## config.mk

```make
export PLATFORM = ihp-sg13g2
export DESIGN_NAME = axi_lite_hub_n
export DESIGN_NICKNAME = d
export VERILOG_FILES = /design/src/rtl/axi_hub_pkg.sv /design/src/rtl/axi_lite_addr_decoder.sv /design/src/rtl/axi_lite_hub_n.sv
export SDC_FILE = /design/constraint.sdc
export NUM_CORES = 1
export LEC_CHECK = 0
export BUFFER_PORTS_ARGS = -buffer_cell sg13g2_buf_2
export CAP_MARGIN = 40
export CORE_AREA = 18 18 501 504
export DETAILED_ROUTE_END_ITERATION = 7
export DIE_AREA = 0 0 519 522
export PLACE_DENSITY = 0.38
export SYNTH_ARGS = -nofsm -noshare
export SYNTH_HDL_FRONTEND = slang
export SYNTH_SLANG_ARGS = --single-unit
```

## constraint.sdc

```tcl
create_clock -name clk -period 2.65 [get_ports clk]
set_input_delay 0.265 -clock clk [delete_from_list [all_inputs] [get_ports clk]]
set_output_delay 0.265 -clock clk [all_outputs]
set_load 0.1 [all_outputs]
```

## src/rtl/axi_hub_pkg.sv

```systemverilog
// Shared types and response codes for the parametrised AXI-lite hub.
package axi_hub_pkg;

    localparam logic [1:0] RESP_OKAY   = 2'b00;
    localparam logic [1:0] RESP_SLVERR = 2'b10;
    localparam logic [1:0] RESP_DECERR = 2'b11;

    typedef enum logic [2:0] {W_IDLE, W_FWD, W_RESP, W_ERRD, W_ERRB} wstate_t;
    typedef enum logic [1:0] {R_IDLE, R_FWD, R_DATA, R_ERR} rstate_t;

    typedef struct packed {
        logic       hit;
        logic [3:0] idx;
    } sel_t;

endpackage

```

## src/rtl/axi_lite_addr_decoder.sv

```systemverilog
// Combinational address decoder: maps an address onto the lowest-index slave region it falls in.
module axi_lite_addr_decoder
    import axi_hub_pkg::*;
#(
    parameter int unsigned                   NUM_SLAVES = 4,
    parameter int unsigned                   ADDR_W     = 64,
    parameter logic [NUM_SLAVES*ADDR_W-1:0]  SLV_BASE   = '0,
    parameter logic [NUM_SLAVES*ADDR_W-1:0]  SLV_LEN    = '0
) (
    input  logic [ADDR_W-1:0] addr_i,
    output sel_t              sel_o
);

    logic [ADDR_W:0] base;
    logic [ADDR_W:0] limit;

    // Walk downwards so the lowest matching index is the one left standing.
    always_comb begin
        sel_o = '0;
        base  = '0;
        limit = '0;
        for (int i = int'(NUM_SLAVES) - 1; i >= 0; i--) begin
            base  = {1'b0, SLV_BASE[i*ADDR_W +: ADDR_W]};
            limit = base + {1'b0, SLV_LEN[i*ADDR_W +: ADDR_W]};
            if ((SLV_LEN[i*ADDR_W +: ADDR_W] != '0) && ({1'b0, addr_i} >= base) &&
                ({1'b0, addr_i} < limit)) begin
                sel_o.hit = 1'b1;
                sel_o.idx = 4'(i);
            end
        end
    end

endmodule

```

## src/rtl/axi_lite_hub_n.sv

```systemverilog
// 1-master to N-slave AXI-lite hub with independent read/write tracking and decode-error telemetry.
module axi_lite_hub_n
    import axi_hub_pkg::*;
#(
    parameter int unsigned                   NUM_SLAVES = 4,
    parameter int unsigned                   ADDR_W     = 64,
    parameter int unsigned                   DATA_W     = 64,
    parameter logic [NUM_SLAVES*ADDR_W-1:0]  SLV_BASE   = '0,
    parameter logic [NUM_SLAVES*ADDR_W-1:0]  SLV_LEN    = '0,
    parameter int unsigned                   ERR_CNT_W  = 16
) (
    input  logic                                  clk,
    input  logic                                  rstn,
    input  logic                                  m_awvalid_i,
    output logic                                  m_awready_o,
    input  logic [ADDR_W-1:0]                     m_awaddr_i,
    input  logic [2:0]                            m_awprot_i,
    input  logic                                  m_wvalid_i,
    output logic                                  m_wready_o,
    input  logic [DATA_W-1:0]                     m_wdata_i,
    input  logic [DATA_W/8-1:0]                   m_wstrb_i,
    output logic                                  m_bvalid_o,
    input  logic                                  m_bready_i,
    output logic [1:0]                            m_bresp_o,
    input  logic                                  m_arvalid_i,
    output logic                                  m_arready_o,
    input  logic [ADDR_W-1:0]                     m_araddr_i,
    input  logic [2:0]                            m_arprot_i,
    output logic                                  m_rvalid_o,
    input  logic                                  m_rready_i,
    output logic [DATA_W-1:0]                     m_rdata_o,
    output logic [1:0]                            m_rresp_o,
    output logic [NUM_SLAVES-1:0]                 s_awvalid_o,
    input  logic [NUM_SLAVES-1:0]                 s_awready_i,
    output logic [NUM_SLAVES-1:0][ADDR_W-1:0]     s_awaddr_o,
    output logic [NUM_SLAVES-1:0][2:0]            s_awprot_o,
    output logic [NUM_SLAVES-1:0]                 s_wvalid_o,
    input  logic [NUM_SLAVES-1:0]                 s_wready_i,
    output logic [NUM_SLAVES-1:0][DATA_W-1:0]     s_wdata_o,
    output logic [NUM_SLAVES-1:0][DATA_W/8-1:0]   s_wstrb_o,
    input  logic [NUM_SLAVES-1:0]                 s_bvalid_i,
    output logic [NUM_SLAVES-1:0]                 s_bready_o,
    input  logic [NUM_SLAVES-1:0][1:0]            s_bresp_i,
    output logic [NUM_SLAVES-1:0]                 s_arvalid_o,
    input  logic [NUM_SLAVES-1:0]                 s_arready_i,
    output logic [NUM_SLAVES-1:0][ADDR_W-1:0]     s_araddr_o,
    output logic [NUM_SLAVES-1:0][2:0]            s_arprot_o,
    input  logic [NUM_SLAVES-1:0]                 s_rvalid_i,
    output logic [NUM_SLAVES-1:0]                 s_rready_o,
    input  logic [NUM_SLAVES-1:0][DATA_W-1:0]     s_rdata_i,
    input  logic [NUM_SLAVES-1:0][1:0]            s_rresp_i,
    output logic [ERR_CNT_W-1:0]                  dec_err_cnt,
    output logic [ADDR_W-1:0]                     last_err_addr,
    output logic                                  err_pulse
);

    sel_t aw_sel, ar_sel;

    axi_lite_addr_decoder #(
        .NUM_SLAVES(NUM_SLAVES), .ADDR_W(ADDR_W), .SLV_BASE(SLV_BASE), .SLV_LEN(SLV_LEN)
    ) u_aw_dec (
        .addr_i(m_awaddr_i),
        .sel_o (aw_sel)
    );

    axi_lite_addr_decoder #(
        .NUM_SLAVES(NUM_SLAVES), .ADDR_W(ADDR_W), .SLV_BASE(SLV_BASE), .SLV_LEN(SLV_LEN)
    ) u_ar_dec (
        .addr_i(m_araddr_i),
        .sel_o (ar_sel)
    );

    wstate_t               w_state_q;
    rstate_t               r_state_q;
    sel_t                  w_sel_q, r_sel_q;
    logic [ADDR_W-1:0]     aw_addr_q, ar_addr_q;
    logic [2:0]            aw_prot_q, ar_prot_q;
    logic                  aw_done_q, w_done_q;
    logic [ERR_CNT_W-1:0]  err_cnt_q, err_cnt_d;
    logic [ERR_CNT_W:0]    err_sum;
    logic [ADDR_W-1:0]     err_addr_q;

    logic [NUM_SLAVES-1:0] w_oh, r_oh;
    logic                  s_aw_rdy, s_w_rdy, s_b_vld, s_ar_rdy, s_r_vld;
    logic [1:0]            s_b_resp, s_r_resp;
    logic [DATA_W-1:0]     s_r_data;
    logic                  aw_hs, w_hs, b_hs, s_aw_hs, ar_hs, r_hs, s_ar_hs;
    logic                  w_miss, r_miss;

    always_comb begin
        w_oh     = '0;
        r_oh     = '0;
        s_b_resp = RESP_OKAY;
        s_r_resp = RESP_OKAY;
        s_r_data = '0;
        for (int i = 0; i < int'(NUM_SLAVES); i++) begin
            w_oh[i] = (w_sel_q.idx == 4'(i));
            r_oh[i] = (r_sel_q.idx == 4'(i));
            if (w_oh[i]) s_b_resp = s_bresp_i[i];
            if (r_oh[i]) begin
                s_r_resp = s_rresp_i[i];
                s_r_data = s_rdata_i[i];
            end
        end
        s_aw_rdy = |(w_oh & s_awready_i);
        s_w_rdy  = |(w_oh & s_wready_i);
        s_b_vld  = |(w_oh & s_bvalid_i);
        s_ar_rdy = |(r_oh & s_arready_i);
        s_r_vld  = |(r_oh & s_rvalid_i);
    end

    // Outputs are gated by rstn so nothing handshakes while reset is held.
    always_comb begin
        m_awready_o = 1'b0;
        m_wready_o  = 1'b0;
        m_bvalid_o  = 1'b0;
        m_bresp_o   = RESP_OKAY;
        s_awvalid_o = '0;
        s_wvalid_o  = '0;
        s_bready_o  = '0;
        if (rstn) begin
            unique case (w_state_q)
                W_IDLE: m_awready_o = 1'b1;
                W_FWD: begin
                    s_awvalid_o = aw_done_q ? '0 : w_oh;
                    s_wvalid_o  = (m_wvalid_i && !w_done_q) ? w_oh : '0;
                    m_wready_o  = s_w_rdy && !w_done_q;
                end
                W_RESP: begin
                    m_bvalid_o = s_b_vld;
                    m_bresp_o  = s_b_resp;
                    s_bready_o = m_bready_i ? w_oh : '0;
                end
                W_ERRD: m_wready_o = 1'b1;
                W_ERRB: begin
                    m_bvalid_o = 1'b1;
                    m_bresp_o  = RESP_DECERR;
                end
                default: ;
            endcase
        end
    end

    always_comb begin
        m_arready_o = 1'b0;
        m_rvalid_o  = 1'b0;
        m_rdata_o   = '0;
        m_rresp_o   = RESP_OKAY;
        s_arvalid_o = '0;
        s_rready_o  = '0;
        if (rstn) begin
            unique case (r_state_q)
                R_IDLE: m_arready_o = 1'b1;
                R_FWD:  s_arvalid_o = r_oh;
                R_DATA: begin
                    m_rvalid_o = s_r_vld;
                    m_rdata_o  = s_r_data;
                    m_rresp_o  = s_r_resp;
                    s_rready_o = m_rready_i ? r_oh : '0;
                end
                R_ERR: begin
                    m_rvalid_o = 1'b1;
                    m_rresp_o  = RESP_DECERR;
                end
                default: ;
            endcase
        end
    end

    assign aw_hs   = m_awvalid_i && m_awready_o;
    assign w_hs    = m_wvalid_i && m_wready_o;
    assign b_hs    = m_bvalid_o && m_bready_i;
    assign s_aw_hs = s_aw_rdy && (|s_awvalid_o);
    assign ar_hs   = m_arvalid_i && m_arready_o;
    assign r_hs    = m_rvalid_o && m_rready_i;
    assign s_ar_hs = s_ar_rdy && (|s_arvalid_o);

    assign s_awaddr_o = {NUM_SLAVES{aw_addr_q}};
    assign s_awprot_o = {NUM_SLAVES{aw_prot_q}};
    assign s_wdata_o  = {NUM_SLAVES{m_wdata_i}};
    assign s_wstrb_o  = {NUM_SLAVES{m_wstrb_i}};
    assign s_araddr_o = {NUM_SLAVES{ar_addr_q}};
    assign s_arprot_o = {NUM_SLAVES{ar_prot_q}};

    always_ff @(posedge clk) begin
        if (!rstn) begin
            w_state_q <= W_IDLE;
            w_sel_q   <= '0;
            aw_addr_q <= '0;
            aw_prot_q <= '0;
            aw_done_q <= 1'b0;
            w_done_q  <= 1'b0;
        end else begin
            unique case (w_state_q)
                W_IDLE: if (aw_hs) begin
                    w_sel_q   <= aw_sel;
                    aw_addr_q <= m_awaddr_i;
                    aw_prot_q <= m_awprot_i;
                    aw_done_q <= 1'b0;
                    w_done_q  <= 1'b0;
                    w_state_q <= aw_sel.hit ? W_FWD : W_ERRD;
                end
                W_FWD: begin
                    if (s_aw_hs) aw_done_q <= 1'b1;
                    if (w_hs)    w_done_q  <= 1'b1;
                    if ((aw_done_q || s_aw_hs) && (w_done_q || w_hs)) w_state_q <= W_RESP;
                end
                W_RESP: if (b_hs) w_state_q <= W_IDLE;
                W_ERRD: if (w_hs) w_state_q <= W_ERRB;
                W_ERRB: if (b_hs) w_state_q <= W_IDLE;
                default: w_state_q <= W_IDLE;
            endcase
        end
    end

    always_ff @(posedge clk) begin
        if (!rstn) begin
            r_state_q <= R_IDLE;
            r_sel_q   <= '0;
            ar_addr_q <= '0;
            ar_prot_q <= '0;
        end else begin
            unique case (r_state_q)
                R_IDLE: if (ar_hs) begin
                    r_sel_q   <= ar_sel;
                    ar_addr_q <= m_araddr_i;
                    ar_prot_q <= m_arprot_i;
                    r_state_q <= ar_sel.hit ? R_FWD : R_ERR;
                end
                R_FWD:  if (s_ar_hs) r_state_q <= R_DATA;
                R_DATA: if (r_hs) r_state_q <= R_IDLE;
                R_ERR:  if (r_hs) r_state_q <= R_IDLE;
                default: r_state_q <= R_IDLE;
            endcase
        end
    end

    assign w_miss  = aw_hs && !aw_sel.hit;
    assign r_miss  = ar_hs && !ar_sel.hit;
    assign err_sum = {1'b0, err_cnt_q} + (ERR_CNT_W+1)'(w_miss) + (ERR_CNT_W+1)'(r_miss);
    assign err_cnt_d = err_sum[ERR_CNT_W] ? '1 : err_sum[ERR_CNT_W-1:0];

    always_ff @(posedge clk) begin
        if (!rstn) begin
            err_cnt_q  <= '0;
            err_addr_q <= '0;
        end else begin
            err_cnt_q <= err_cnt_d;
            if (w_miss)      err_addr_q <= m_awaddr_i;
            else if (r_miss) err_addr_q <= m_araddr_i;
        end
    end

    assign dec_err_cnt   = err_cnt_q;
    assign last_err_addr = err_addr_q;
    assign err_pulse     = w_miss || r_miss;

endmodule

```

Word level (Yosys, flattened, before mapping)
Index checks and enable logic that the tools add are counted.
{"block": "totals", "register_bits": 221, "latch_bits": 0, "ramBits": 0, "mem_bits_ro": 0, "input_bits": 505, "output_inout_bits": 998, "elab_cells": 103, "mem_count": 0}
{"block": "classes", "n_addsub": 2, "n_mul": 0, "div": 0, "order_cmp": 0, "eq_ne": 16, "shift": 0, "mux": 47, "bitwise_logic": 0, "reduce_logical": 28}
{"op": "2-to-1 mux 64 bit", "count": 4}
{"op": "2-to-1 mux 1 bit", "count": 24}
{"op": "adder 16 x 1 -> 17 bit", "count": 1}
{"op": "adder 17 x 1 -> 17 bit", "count": 1}
{"op": "2-to-1 mux 16 bit", "count": 1}
{"op": "inequality test 2 bit (second input constant)", "count": 7}
{"op": "2-to-1 mux 3 bit", "count": 4}
{"op": "case mux 3 bit (4 select lines)", "count": 1}
{"op": "logical AND 1 bit", "count": 10}
{"op": "2-to-1 mux 2 bit", "count": 5}
{"op": "case mux 1 bit (2 select lines)", "count": 5}
{"op": "AND reduction 3 bit", "count": 3}
{"op": "case mux 2 bit (2 select lines)", "count": 2}
{"op": "OR reduction 4 bit", "count": 2}
{"op": "equality test 3 x 2 -> 1 bit (second input constant)", "count": 2}
{"op": "case mux 2 bit (3 select lines)", "count": 1}
{"op": "equality test 2 bit (second input constant)", "count": 2}
{"op": "inequality test 2 x 1 -> 1 bit (second input constant)", "count": 2}
{"op": "AND reduction 2 bit", "count": 2}
{"op": "AND reduction 4 bit", "count": 1}
{"op": "nonzero test 2 bit", "count": 2}
{"op": "OR reduction 2 bit", "count": 2}
{"op": "equality test 3 x 1 -> 1 bit (second input constant)", "count": 1}
{"op": "equality test 3 bit (second input constant)", "count": 1}
{"op": "5 further kinds", "count": 7}

Logic depth before layout (Yosys ltp)
Gate-level depths: netlist (run 1).
{"block": "depth", "word_depth": 9, "mapped_depth": 9, "mapped_depth_nobuf": 6}

Modules after synthesis
From an unflattened synthesis (run 1), not the netlist that was laid out.
{"block": "unflattened", "hier_cells": 2089, "area_unflattened_um2": 28505.9}
{"module": "axi_lite_hub_n", "instances": 1, "cells_each": 2077, "area_per_inst_um2": 28418.8, "seq_area_each_um2": 11218.4}
{"module": "axi_lite_addr_decoder", "instances": 2, "cells_each": 6, "area_per_inst_um2": 43.5, "seq_area_each_um2": 0.0}

Worst setup path after synthesis (run 1)
No wires, ideal clock.
{"block": "synth_path", "path_kind": "input-to-output", "from": "input port rstn", "to": "output port s_wvalid_o[0]", "t_arrival_ns": 1.583, "t_required_ns": 2.385, "slack_ns": 0.802, "path_stages": 5, "path_buffers": 3, "path_cell_list": "buf_8 buf_2 buf_1 nand2_1 nor3_1"}
{"block": "synth_via", "elab_chain_len": 1}
{"item": "from (decl)", "line_no": "axi_lite_hub_n.sv:13", "text": "input logic rstn,"}
{"item": "2-to-1 mux 1 bit", "line_no": "axi_lite_hub_n.sv:121", "text": "if (rstn) begin"}
{"item": "to (decl)", "line_no": "axi_lite_hub_n.sv:37", "text": "output logic [NUM_SLAVES-1:0] s_wvalid_o,"}
No other way between the ends.

Worst setup path in the final report (run 1)
{"block": "layout_path", "from": "register w_state_q[1]", "to": "output port err_pulse"}
{"block": "layout_via", "elab_chain_len": 5}
{"item": "from (decl)", "line_no": "axi_lite_hub_n.sv:73", "text": "wstate_t w_state_q;"}
{"item": "from (signal assigned)", "line_no": "axi_lite_hub_n.sv:201", "text": "w_state_q <= aw_sel.hit ? W_FWD : W_ERRD;"}
{"item": "zero test 3 bit", "line_no": "axi_lite_hub_n.sv:122", "text": "unique case (w_state_q)"}
{"item": "2-to-1 mux 1 bit", "line_no": "axi_lite_hub_n.sv:122"}
{"item": "2-to-1 mux 1 bit", "line_no": "axi_lite_hub_n.sv:121"}
{"item": "logical AND 1 bit", "line_no": "axi_lite_hub_n.sv:170", "text": "assign aw_hs = m_awvalid_i && m_awready_o;"}
{"item": "logical OR 1 bit", "line_no": "axi_lite_hub_n.sv:256", "text": "assign err_pulse = w_miss || r_miss;"}
{"item": "to (decl)", "line_no": "axi_lite_hub_n.sv:54", "text": "output logic err_pulse"}
No other way between the ends.

==> impl_metrics.env, run 1 <==
export IMPL_postLayoutCoreUtil=0.135
export IMPL_dpl_cell_area_mm2=0.0300
export IMPL_start_kind="flip-flop"
export IMPL_holdBufCountCts=0
export IMPL_grt_pass1_wl_um=150000
export IMPL_io_buffers=908
export IMPL_synth_comb_area_leader="buffers and inverters"
export IMPL_first_global_vias=13200
export IMPL_die_area_mm2=0.271
export IMPL_post_cts_setup_buffers=0
export IMPL_final_common_cell="buf_2"
export IMPL_final_cell_mix="buf_2, a21oi_1, dfrbpq_1, tiehi, nand2_1"
export IMPL_rsz0062_at_grt="false"
export IMPL_holdPathStages=3
export IMPL_grt_total_usage=0.0544
export IMPL_via_count=12200
export IMPL_dp_cells=2322
export IMPL_finalHoldViolCount=0
export IMPL_diodes=0
export IMPL_timing_rr_end="last_err_addr[54]$_SDFFE_PN0P_"
export IMPL_antenna_found_initial=9
export IMPL_grt_overflow_total=0
export IMPL_skew_ns=0.0126
export IMPL_num_rows=128
export IMPL_crit_family="simple AND/OR/NAND/NOR gates"
export IMPL_path_clk_slew_ns=0.03
export IMPL_post_place_ws_ns=0.583
export IMPL_final_setup_tns_ns=0
export IMPL_p_leak_nw=12800
export IMPL_ant_nets=0
export IMPL_slew_headroom=0.718
export IMPL_ys_seq_elements=221
export IMPL_drv_cap=0
export IMPL_yosysWarnings=1
export IMPL_route_detailed_drc=0
export IMPL_slowest_stage="nand3_1"
export IMPL_critical_path_required_ns=2.38
export IMPL_die_h_um=522
export IMPL_max_stage_delay_ns=0.62
export IMPL_start_util=0.102
export IMPL_synthSimpleGateAreaFrac=0.149
export IMPL_nFillCells=17400
export IMPL_dr_pass1_iters=4
export IMPL_fanout_violations=0
export IMPL_period_minus_slack_ns=2.19
export IMPL_fin_ws_ns=0.465
export IMPL_crit_path_start="w_state_q[1]$_SDFFE_PN0P_"
export IMPL_ios=1503
export IMPL_hpwl_um=106000
export IMPL_hold_class="input pin to flip-flop"
export IMPL_ctsHtreeMaxLevel=2
export IMPL_fmax_ghz=0.458
export IMPL_via_per_inst=5.16
export IMPL_synth_mux_area_fraction=0.000763
export IMPL_drt_initial_drc_count=512
export IMPL_reg2reg_from="w_state_q[1]$_SDFFE_PN0P_"
export IMPL_syn_inst=1833
export IMPL_cts_tree="built"
export IMPL_synthToLayoutAreaGrowth_pct=32.3
export IMPL_cts_repair_resized=0
export IMPL_outcome="complete, no violations"
export IMPL_setup_viol=0
export IMPL_nets=2862
export IMPL_path_buf_inv=2
export IMPL_die_w_um=519
export IMPL_synth_cell_types=32
export IMPL_synth_area_mm2=0.0238
export IMPL_gp_congestion=0.621
export IMPL_wire_per_inst_um=50.6
export IMPL_worstSkewPairLatency_ns=0.28
export IMPL_power_density_mw_per_mm2=380
export IMPL_stdcell_area_mm2=0.0315
export IMPL_worst_slew_pin_slew_ns=0.708
export IMPL_setup_worst_path_class="flip-flop to output pin"
export IMPL_arrival_ns=1.92
export IMPL_cts_made_buffers=33
export IMPL_drive_gt1_frac=0.414
export IMPL_grt_max_degree=9
export IMPL_syn_avg_cell_area_um2=13.0
export IMPL_cts_root_buf="buf_16"
export IMPL_r2r_setup_slack_ns=0.69
export IMPL_r2r_cells=7
export IMPL_nWellTaps=0
export IMPL_min_from="m_arprot_i[2]"
export IMPL_min_to="ar_prot_q[2]$_SDFFE_PN0P_"
export IMPL_core_area_mm2=0.233
export IMPL_cts_sinks=221
export IMPL_cts_buffer_depth=3
export IMPL_end_kind="output pin"
export IMPL_synth_compound_area_frac=0.139
export IMPL_irDropWorstVdd_v=0.00810
export IMPL_post_route_period_util=0.825
export IMPL_slew_violations=0
export IMPL_stdcell_count=2357
export IMPL_path_cells="nor3_2 -> nand3_1 -> buf_8 -> nand2_1 -> buf_16"
export IMPL_ys_seq_area_frac=0.455
export IMPL_synthXorXnorAreaFrac=0.00366
export IMPL_cp_max_fo=6
export IMPL_routed_wl_um=119000
## per-stage QoR
step                      power (mW)  hold slack, ns
after global routing            12.4          0.0627
final                           12.0           0.164
after global placement          9.08           0.319
after detailed placement        9.07           0.304
after floorplan                 8.87           0.294
after CTS                       12.1          0.0566
## final cells by class
cell class,count,area (um2),share of cell area
Timing Repair Buffer,1053,10400,0.329
Inverter,15,81.6,0.00260
Clock buffer,33,1500,0.0476
Clock inverter,2,12.7,0.000404
Multi-Input combinational cell,797,6970,0.221
Tie cell,236,1710,0.0544
Sequential cell,221,10800,0.344
## logic make-up (layout without fill, tap and decap cells)
kind of cell / Yosys count / in the layout
AND/OR/NAND/NOR: 428 / 428
multiplexers: 1 / 1
flip-flops: 221 / 221
buffers and inverters: 813 / 1103
AO/OA/AOI/OAI: 362 / 362
XOR/XNOR: 6 / 6
other: 2 / 236
## worst max path at each step
| stage | to | slack (ns) | cells after the start |
|---|---|---|---|
| floorplan | s_wvalid_o[0] | 0.80 | 5 |
| global placement | last_err_addr[54]$_SDFFE_PN0P_ | 0.62 | 7 |
| detailed placement | last_err_addr[54]$_SDFFE_PN0P_ | 0.58 | 7 |
| CTS | err_pulse | 0.25 | 5 |
| global route | err_pulse | 0.10 | 5 |
| finish | err_pulse | 0.46 | 5 |
## power by group
| group | internal [mW] | total, mW | switching (mW) |
|---|---|---|---|
| registers | 4.88 | 5.09 | 0.213 |
| logic | 0.734 | 3.90 | 3.16 |
| clock network | 1.82 | 2.97 | 1.15 |
## state kept, by name (all words and copies together), names as in the netlist
signal and flops:
ar_addr_q 64, aw_addr_q 64, last_err_addr 64, dec_err_cnt 16, ar_prot_q 3, aw_prot_q 3
w_state_q 3, r_state_q 2, aw_done_q 1, w_done_q 1
## cells in the mapped netlist
library cell / number / area (um2)
buf_1: 775 / 5620
a21oi_1: 279 / 2530
dfrbpq_1: 221 / 10800
nand2_1: 145 / 1050
and2_1: 137 / 1240
nor2_1: 83 / 602
o21ai_1: 75 / 680
buf_2: 18 / 163
nand3_1: 18 / 163
inv_1: 15 / 81.6
nor2b_1: 11 / 99.8
nor3_1: 8 / 72.6
nand2b_1: 6 / 54.4
and4_1: 5 / 72.6
a221oi_1: 3 / 43.5
a22oi_1: 3 / 32.5
buf_8: 3 / 70.8
nand4_1: 3 / 32.7
or2_1: 3 / 27.2
xnor2_1: 3 / 43.5
xor2_1: 3 / 43.5
a21o_1: 2 / 25.4
and3_1: 2 / 25.4
buf_4: 2 / 29.0
nor2b_2: 2 / 25.4
nor3_2: 2 / 32.7
mux2_1: 1 / 18.1
nand3b_1: 1 / 12.7
nor2_2: 1 / 10.9
nor4_2: 1 / 21.8
tiehi: 1 / 7.26
tielo: 1 / 7.26
## worst min-delay path, stage by stage
cell and delay [ns]:
buf_2 0.06, inv_1 0.03, o21ai_1 0.05
## metal layers
metal	GRT usage	vias up	wire length [um]
Metal1	-	6183	-
Metal2	0.102	5716	51000
Metal3	0.109	216	65300
Metal4	0.00171	56	1380
Metal5	0.00252	-	1590
(Power assumes the default switching activity.)
==> run 2: changes to the inputs <==
--- a/config.mk
+++ b/config.mk
@@ -7,10 +7,10 @@
 export LEC_CHECK = 0
 export BUFFER_PORTS_ARGS = -buffer_cell sg13g2_buf_2
 export CAP_MARGIN = 40
-export CORE_AREA = 18 18 501 504
+export CORE_AREA = 18 18 493 496
 export DETAILED_ROUTE_END_ITERATION = 7
-export DIE_AREA = 0 0 519 522
-export PLACE_DENSITY = 0.38
+export DIE_AREA = 0 0 511 514
+export PLACE_DENSITY = 0.39
 export SYNTH_ARGS = -nofsm -noshare
 export SYNTH_HDL_FRONTEND = slang
 export SYNTH_SLANG_ARGS = --single-unit
==> constraint.sdc (replaced) <==
create_clock -name clk -period 2.2 [get_ports clk]
set_input_delay 0.22 -clock clk [delete_from_list [all_inputs] [get_ports clk]]
set_output_delay 0.22 -clock clk [all_outputs]
set_load 0.1 [all_outputs]
==> impl_metrics.env, run 2 (synthesized netlist as in run 1, its figures left out) <==
export IMPL_cts_buffer_depth=3
export IMPL_cp_max_fo=8
export IMPL_irDropWorstVdd_v=0.0112
export IMPL_finalHoldViolCount=0
export IMPL_routed_wl_um=121000
export IMPL_stdcell_count=2352
export IMPL_cts_sinks=221
export IMPL_max_stage_delay_ns=0.22
export IMPL_r2r_cells=8
export IMPL_route_metal4_wl_um=1320
export IMPL_slew_headroom=0.848
export IMPL_total_power_mw=14.5
export IMPL_ctsHtreeMaxLevel=2
export IMPL_via_count=12000
export IMPL_path_cells="nand2_1 -> nor2_1 -> buf_1 -> buf_1 -> and2_1 -> buf_16"
export IMPL_dr_pass1_iters=4
export IMPL_holdBufCountCts=0
export IMPL_drive_gt1_frac=0.410
export IMPL_crit_family="buffers and inverters"
export IMPL_post_place_ws_ns=0.234
export IMPL_ant_nets=0
export IMPL_grt_overflow_total=0
export IMPL_slew_violations=0
export IMPL_cts_made_buffers=33
export IMPL_wire_per_inst_um=51.4
export IMPL_path_common_cell="buf_1"
export IMPL_swShare=0.376
export IMPL_num_rows=126
export IMPL_setup_viol=0
export IMPL_final_cell_mix="buf_2, a21oi_1, dfrbpq_1, tiehi, nand2_1"
export IMPL_arrival_ns=1.51
export IMPL_end_kind="output pin"
export IMPL_sequentialPowerShare=0.422
export IMPL_final_common_cell="buf_2"
export IMPL_post_route_period_util=0.785
export IMPL_gp_congestion=0.612
export IMPL_hpwl_um=108000
export IMPL_grt_pass1_wl_um=152000
export IMPL_dp_cells=2317
export IMPL_nets=2857
export IMPL_rsz0062_at_grt="false"
export IMPL_worstSkewPairLatency_ns=0.28
export IMPL_combPwrFrac=0.332
export IMPL_highest_layer="Metal5"
export IMPL_first_global_vias=13400
export IMPL_nWellTaps=0
export IMPL_fmax_ghz=0.579
export IMPL_antenna_found_initial=5
export IMPL_start_kind="flip-flop"
export IMPL_outcome="complete, no violations"
export IMPL_cts_repair_resized=0
export IMPL_fanout_violations=0
export IMPL_drv_cap=0
export IMPL_cts_root_buf="buf_16"
export IMPL_io_buffers=908
export IMPL_post_cts_setup_buffers=0
export IMPL_path_buf_inv=3
export IMPL_postLayoutCoreUtil=0.146
export IMPL_power_density_mw_per_mm2=440
export IMPL_p_int_mw=9.03
export IMPL_critical_path_required_ns=1.98
export IMPL_stdcell_area_mm2=0.0330
export IMPL_synthToLayoutAreaGrowth_pct=38.6
export IMPL_via_per_inst=5.12
export IMPL_worst_slew_pin_slew_ns=0.381
export IMPL_path_clk_slew_ns=0.03
export IMPL_metal3_length_um=61200
export IMPL_dpl_cell_area_mm2=0.0314
export IMPL_min_from="m_awprot_i[0]"
export IMPL_period_minus_slack_ns=1.73
export IMPL_die_area_mm2=0.263
export IMPL_p_leak_nw=12300
export IMPL_diodes=0
export IMPL_hold_class="input pin to flip-flop"
export IMPL_min_to="aw_prot_q[0]$_SDFFE_PN0P_"
export IMPL_reg2reg_from="r_state_q[1]$_SDFFE_PN0P_"
export IMPL_clkPwrFrac=0.246
export IMPL_drt_initial_drc_count=422
export IMPL_switching_power_mw=5.44
export IMPL_fin_ws_ns=0.473
export IMPL_route_detailed_drc=0
export IMPL_skew_ns=0.00556
export IMPL_grt_max_degree=9
export IMPL_setup_worst_path_class="flip-flop to output pin"
export IMPL_die_w_um=511
export IMPL_metal2Wirelength_um=56900
export IMPL_die_h_um=514
export IMPL_core_area_mm2=0.226
export IMPL_timing_rr_end="last_err_addr[49]$_SDFFE_PN0P_"
export IMPL_grt_total_usage=0.0566
export IMPL_r2r_setup_slack_ns=0.53
export IMPL_start_util=0.105
export IMPL_holdPathStages=3
export IMPL_cts_tree="built"
export IMPL_slowest_stage="dfrbpq_1"
export IMPL_whs_ns=0.122
export IMPL_ios=1503
export IMPL_final_setup_tns_ns=0
## run 2: layout make-up
cell class              count  area (um2)
tie cells                 236        1710
fillers                 16700      193000
repair buffers           1048       11900
flip-flops and latches    221       10800
clock inverters             2        12.7
clock buffers              33        1500
inverters                  15        81.6
multi-input cells         797        6970
## run 2: worst min-delay path, cell delays in order
cell	delay, ns
buf_2	0.06
inv_1	0.03
o21ai_1	0.05
## run 2: power groups by stage
stage | Sequential [mW] | Combinational (mW) | Clock, mW
6_report | 6.11 | 4.82 | 3.56
5_1_grt | 6.16 | 5.04 | 3.83
4_1_cts | 6.13 | 4.88 | 3.67
2_1_floorplan | 7.08 | 3.60 | 0
3_3_place_gp | 6.16 | 4.89 | 0
3_5_place_dp | 6.17 | 4.88 | 0
## run 2: how the worst max path moves through the flow
stage                              start                         end  slack, ns  cells past startpoint
6_report       r_state_q[1]$_SDFFE_PN0P_               m_rdata_o[23]       0.47                      6
5_1_grt        w_state_q[0]$_SDFFE_PN0P_               s_wvalid_o[0]       0.18                      6
4_1_cts        w_state_q[0]$_SDFFE_PN0P_               s_wvalid_o[0]       0.32                      6
3_5_place_dp                        rstn  aw_addr_q[45]$_SDFFE_PN0P_       0.23                      8
3_3_place_gp                        rstn   dec_err_cnt[0]$_SDFF_PN0_       0.28                      8
2_1_floorplan                       rstn               s_wvalid_o[0]       0.44                      5
## run 2: metal layers
layer	global-route usage	up-vias
Metal5	0.00234	-
Metal4	0.00217	40
Metal3	0.105	130
Metal2	0.117	5699
Metal1	-	6180
==> run 3: changes to the inputs <==
--- a/config.mk
+++ b/config.mk
@@ -5,11 +5,12 @@
 export SDC_FILE = /design/constraint.sdc
 export NUM_CORES = 1
 export LEC_CHECK = 0
+export ABC_AREA = 1
 export BUFFER_PORTS_ARGS = -buffer_cell sg13g2_buf_2
 export CAP_MARGIN = 40
-export CORE_AREA = 18 18 493 496
+export CORE_AREA = 18 18 494 497
 export DETAILED_ROUTE_END_ITERATION = 7
-export DIE_AREA = 0 0 511 514
+export DIE_AREA = 0 0 512 515
 export PLACE_DENSITY = 0.39
 export SYNTH_ARGS = -nofsm -noshare
 export SYNTH_HDL_FRONTEND = slang
==> constraint.sdc (replaced) <==
create_clock -name clk -period 1.64 [get_ports clk]
set_input_delay 0.164 -clock clk [delete_from_list [all_inputs] [get_ports clk]]
set_output_delay 0.164 -clock clk [all_outputs]
set_load 0.1 [all_outputs]
==> impl_metrics.env, run 3 <==
export IMPL_final_setup_tns_ns=-2.39
export IMPL_syn_avg_cell_area_um2=12.9
export IMPL_fmax_ghz=0.536
export IMPL_first_global_vias=13600
export IMPL_hold_class="input pin to flip-flop"
export IMPL_netlist_area_leader_share=0.464
export IMPL_skew_ns=0.00849
export IMPL_ys_seq_area_frac=0.464
export IMPL_hpwl_um=100000
export IMPL_nFillCells=16600
export IMPL_path_clk_slew_ns=0.03
export IMPL_drive_gt1_frac=0.458
export IMPL_worst_slew_pin_slew_ns=0.295
export IMPL_p_int_mw=13.2
export IMPL_post_route_period_util=1.14
export IMPL_p_leak_nw=12200
export IMPL_die_w_um=512
export IMPL_diodes=0
export IMPL_fanout_violations=0
export IMPL_final_common_cell="buf_2"
export IMPL_route_detailed_drc=0
export IMPL_combPwrFrac=0.416
export IMPL_post_place_ws_ns=-0.485
export IMPL_total_power_mw=22.7
export IMPL_synth_area_mm2=0.0234
export IMPL_ys_flop_type="dfrbpq_1"
export IMPL_ant_nets=0
export IMPL_start_kind="flip-flop"
export IMPL_num_rows=126
export IMPL_cts_root_buf="buf_16"
export IMPL_yosysMostFrequentCell="buf_1"
export IMPL_via_per_inst=4.97
export IMPL_drt_initial_drc_count=428
export IMPL_crit_path_start="r_state_q[0]$_SDFFE_PN0P_"
export IMPL_io_buffers=908
export IMPL_final_cell_mix="buf_2, nand2_1, tiehi"
export IMPL_start_util=0.103
export IMPL_cts_made_buffers=33
export IMPL_drv_cap=0
export IMPL_outcome="complete, but fails checks"
export IMPL_power_density_mw_per_mm2=657
export IMPL_die_h_um=515
export IMPL_critical_path_required_ns=1.78
export IMPL_rsz0062_at_grt="true"
export IMPL_end_kind="flip-flop"
export IMPL_setup_worst_path_class="flip-flop to flip-flop"
export IMPL_dpl_cell_area_mm2=0.0319
export IMPL_worstSkewPairLatency_ns=0.28
export IMPL_arrival_ns=2.01
export IMPL_stdcell_count=2452
export IMPL_whs_ns=0.0787
export IMPL_synth_cell_types=29
export IMPL_grt_pass1_wl_um=146000
export IMPL_synthToLayoutAreaGrowth_pct=47.7
export IMPL_syn_inst=1815
export IMPL_grt_max_degree=9
export IMPL_dp_cells=2372
export IMPL_antenna_found_initial=3
export IMPL_ctsHtreeMaxLevel=2
export IMPL_dr_pass1_iters=4
export IMPL_stdcell_area_mm2=0.0345
export IMPL_sequentialPowerShare=0.373
export IMPL_synth_largest_area_cell="dfrbpq_1"
export IMPL_die_area_mm2=0.264
export IMPL_synth_top_cells_by_area="dfrbpq_1, buf_1, nand2_1"
export IMPL_slew_violations=0
export IMPL_cts_sinks=221
export IMPL_grt_total_usage=0.0535
export IMPL_nets=2957
export IMPL_wire_per_inst_um=46.6
export IMPL_ios=1503
export IMPL_yosys_top_cells_count="buf_1, nand2_1, dfrbpq_1"
export IMPL_ys_seq_elements=221
export IMPL_min_from="m_arprot_i[0]"
export IMPL_routed_wl_um=114000
export IMPL_yosysWarnings=1
export IMPL_slew_headroom=0.883
export IMPL_reg2reg_from="r_state_q[0]$_SDFFE_PN0P_"
export IMPL_postLayoutCoreUtil=0.152
export IMPL_clkPwrFrac=0.211
export IMPL_cts_tree="built"
export IMPL_switching_power_mw=9.47
export IMPL_setup_viol=16
export IMPL_swShare=0.418
export IMPL_violations="setup timing"
export IMPL_finalHoldViolCount=0
export IMPL_gp_congestion=0.630
export IMPL_cp_max_fo=3
export IMPL_via_count=12200
export IMPL_cts_buffer_depth=3
export IMPL_core_area_mm2=0.227
export IMPL_grt_overflow_total=0
export IMPL_fin_ws_ns=-0.226
export IMPL_period_minus_slack_ns=1.87
export IMPL_nWellTaps=0
export IMPL_irDropWorstVdd_v=0.0203
-- run 3: changes by cell type after synthesis, sizes merged, moves of 3 or more --
cell	before	now
a21oi	279	220
and2	137	1
and4	5	0
buf	798	791
inv	15	35
nand2	145	276
nor2	84	78
nor2b	13	69
or2	3	0
xnor2	3	8
xor2	3	0
-- run 3: kinds of logic after synthesis --
logic type / share of synthesized area
AND/OR/NAND/NOR: 0.153
AO/OA/AOI/OAI: 0.119
other: 0.000622
buffers and inverters: 0.258
XOR/XNOR: 0.00497
flip-flops: 0.464
-- run 3: final cells by class --
| type | instances | area (um2) | share of cell area |
|---|---|---|---|
| Timing Repair Buffer | 1159 | 13500 | 0.390 |
| Sequential cell | 221 | 10800 | 0.314 |
| Multi-Input combinational cell | 766 | 6790 | 0.197 |
| Tie cell | 236 | 1710 | 0.0497 |
| Clock buffer | 33 | 1500 | 0.0434 |
| Inverter | 35 | 198 | 0.00573 |
| Clock inverter | 2 | 12.7 | 0.000368 |
-- run 3: routing by layer --
layer	vias to the layer above	global-route usage	routed length (um)
Metal1	6262	-	-
Metal5	-	0.00324	1860
Metal2	5755	0.103	50300
Metal3	136	0.105	60800
Metal4	38	0.00163	1290
-- run 3: what timing repair did --
item	CTS	global route
hold endpoints to repair	10	1
resized for setup	126	38
setup buffers	8	32
hold buffers	10	1
setup endpoints to repair	232	150
pin swaps	9	11
-- run 3: path summary, 6_finish.rpt --
path,end,slack (ns),cells after the start
worst min register to register,last_err_addr[14]$_SDFFE_PN0P_,0.30,2
worst max register to register,dec_err_cnt[3]$_SDFF_PN0_,-0.23,20
worst max-delay path,dec_err_cnt[3]$_SDFF_PN0_,-0.23,20
worst min-delay path,ar_prot_q[0]$_SDFFE_PN0P_,0.08,3
-- run 3: worst max-delay path: stages (launching register included) --
cell	delay, ns
dfrbpq_2	0.18
nor2_2	0.05
nand3_1	0.11
buf_8	0.11
nand2_2	0.04
a21oi_2	0.08
nor3_2	0.13
buf_1	0.10
buf_1	0.06
buf_1	0.07
buf_1	0.07
buf_1	0.07
buf_1	0.07
buf_1	0.07
buf_1	0.07
buf_1	0.07
buf_1	0.07
buf_1	0.08
buf_1	0.08
xnor2_1	0.10
a21oi_2	0.06
-- run 3: power groups by stage --
stage | Clock (mW) | Sequential, mW | Combinational [mW]
after floorplan | 0 | 10.1 | 6.42
final | 4.79 | 8.45 | 9.42
after CTS | 4.93 | 8.46 | 9.45
after detailed placement | 0 | 8.52 | 9.26
after global routing | 5.16 | 8.52 | 9.86
after global placement | 0 | 8.51 | 9.29
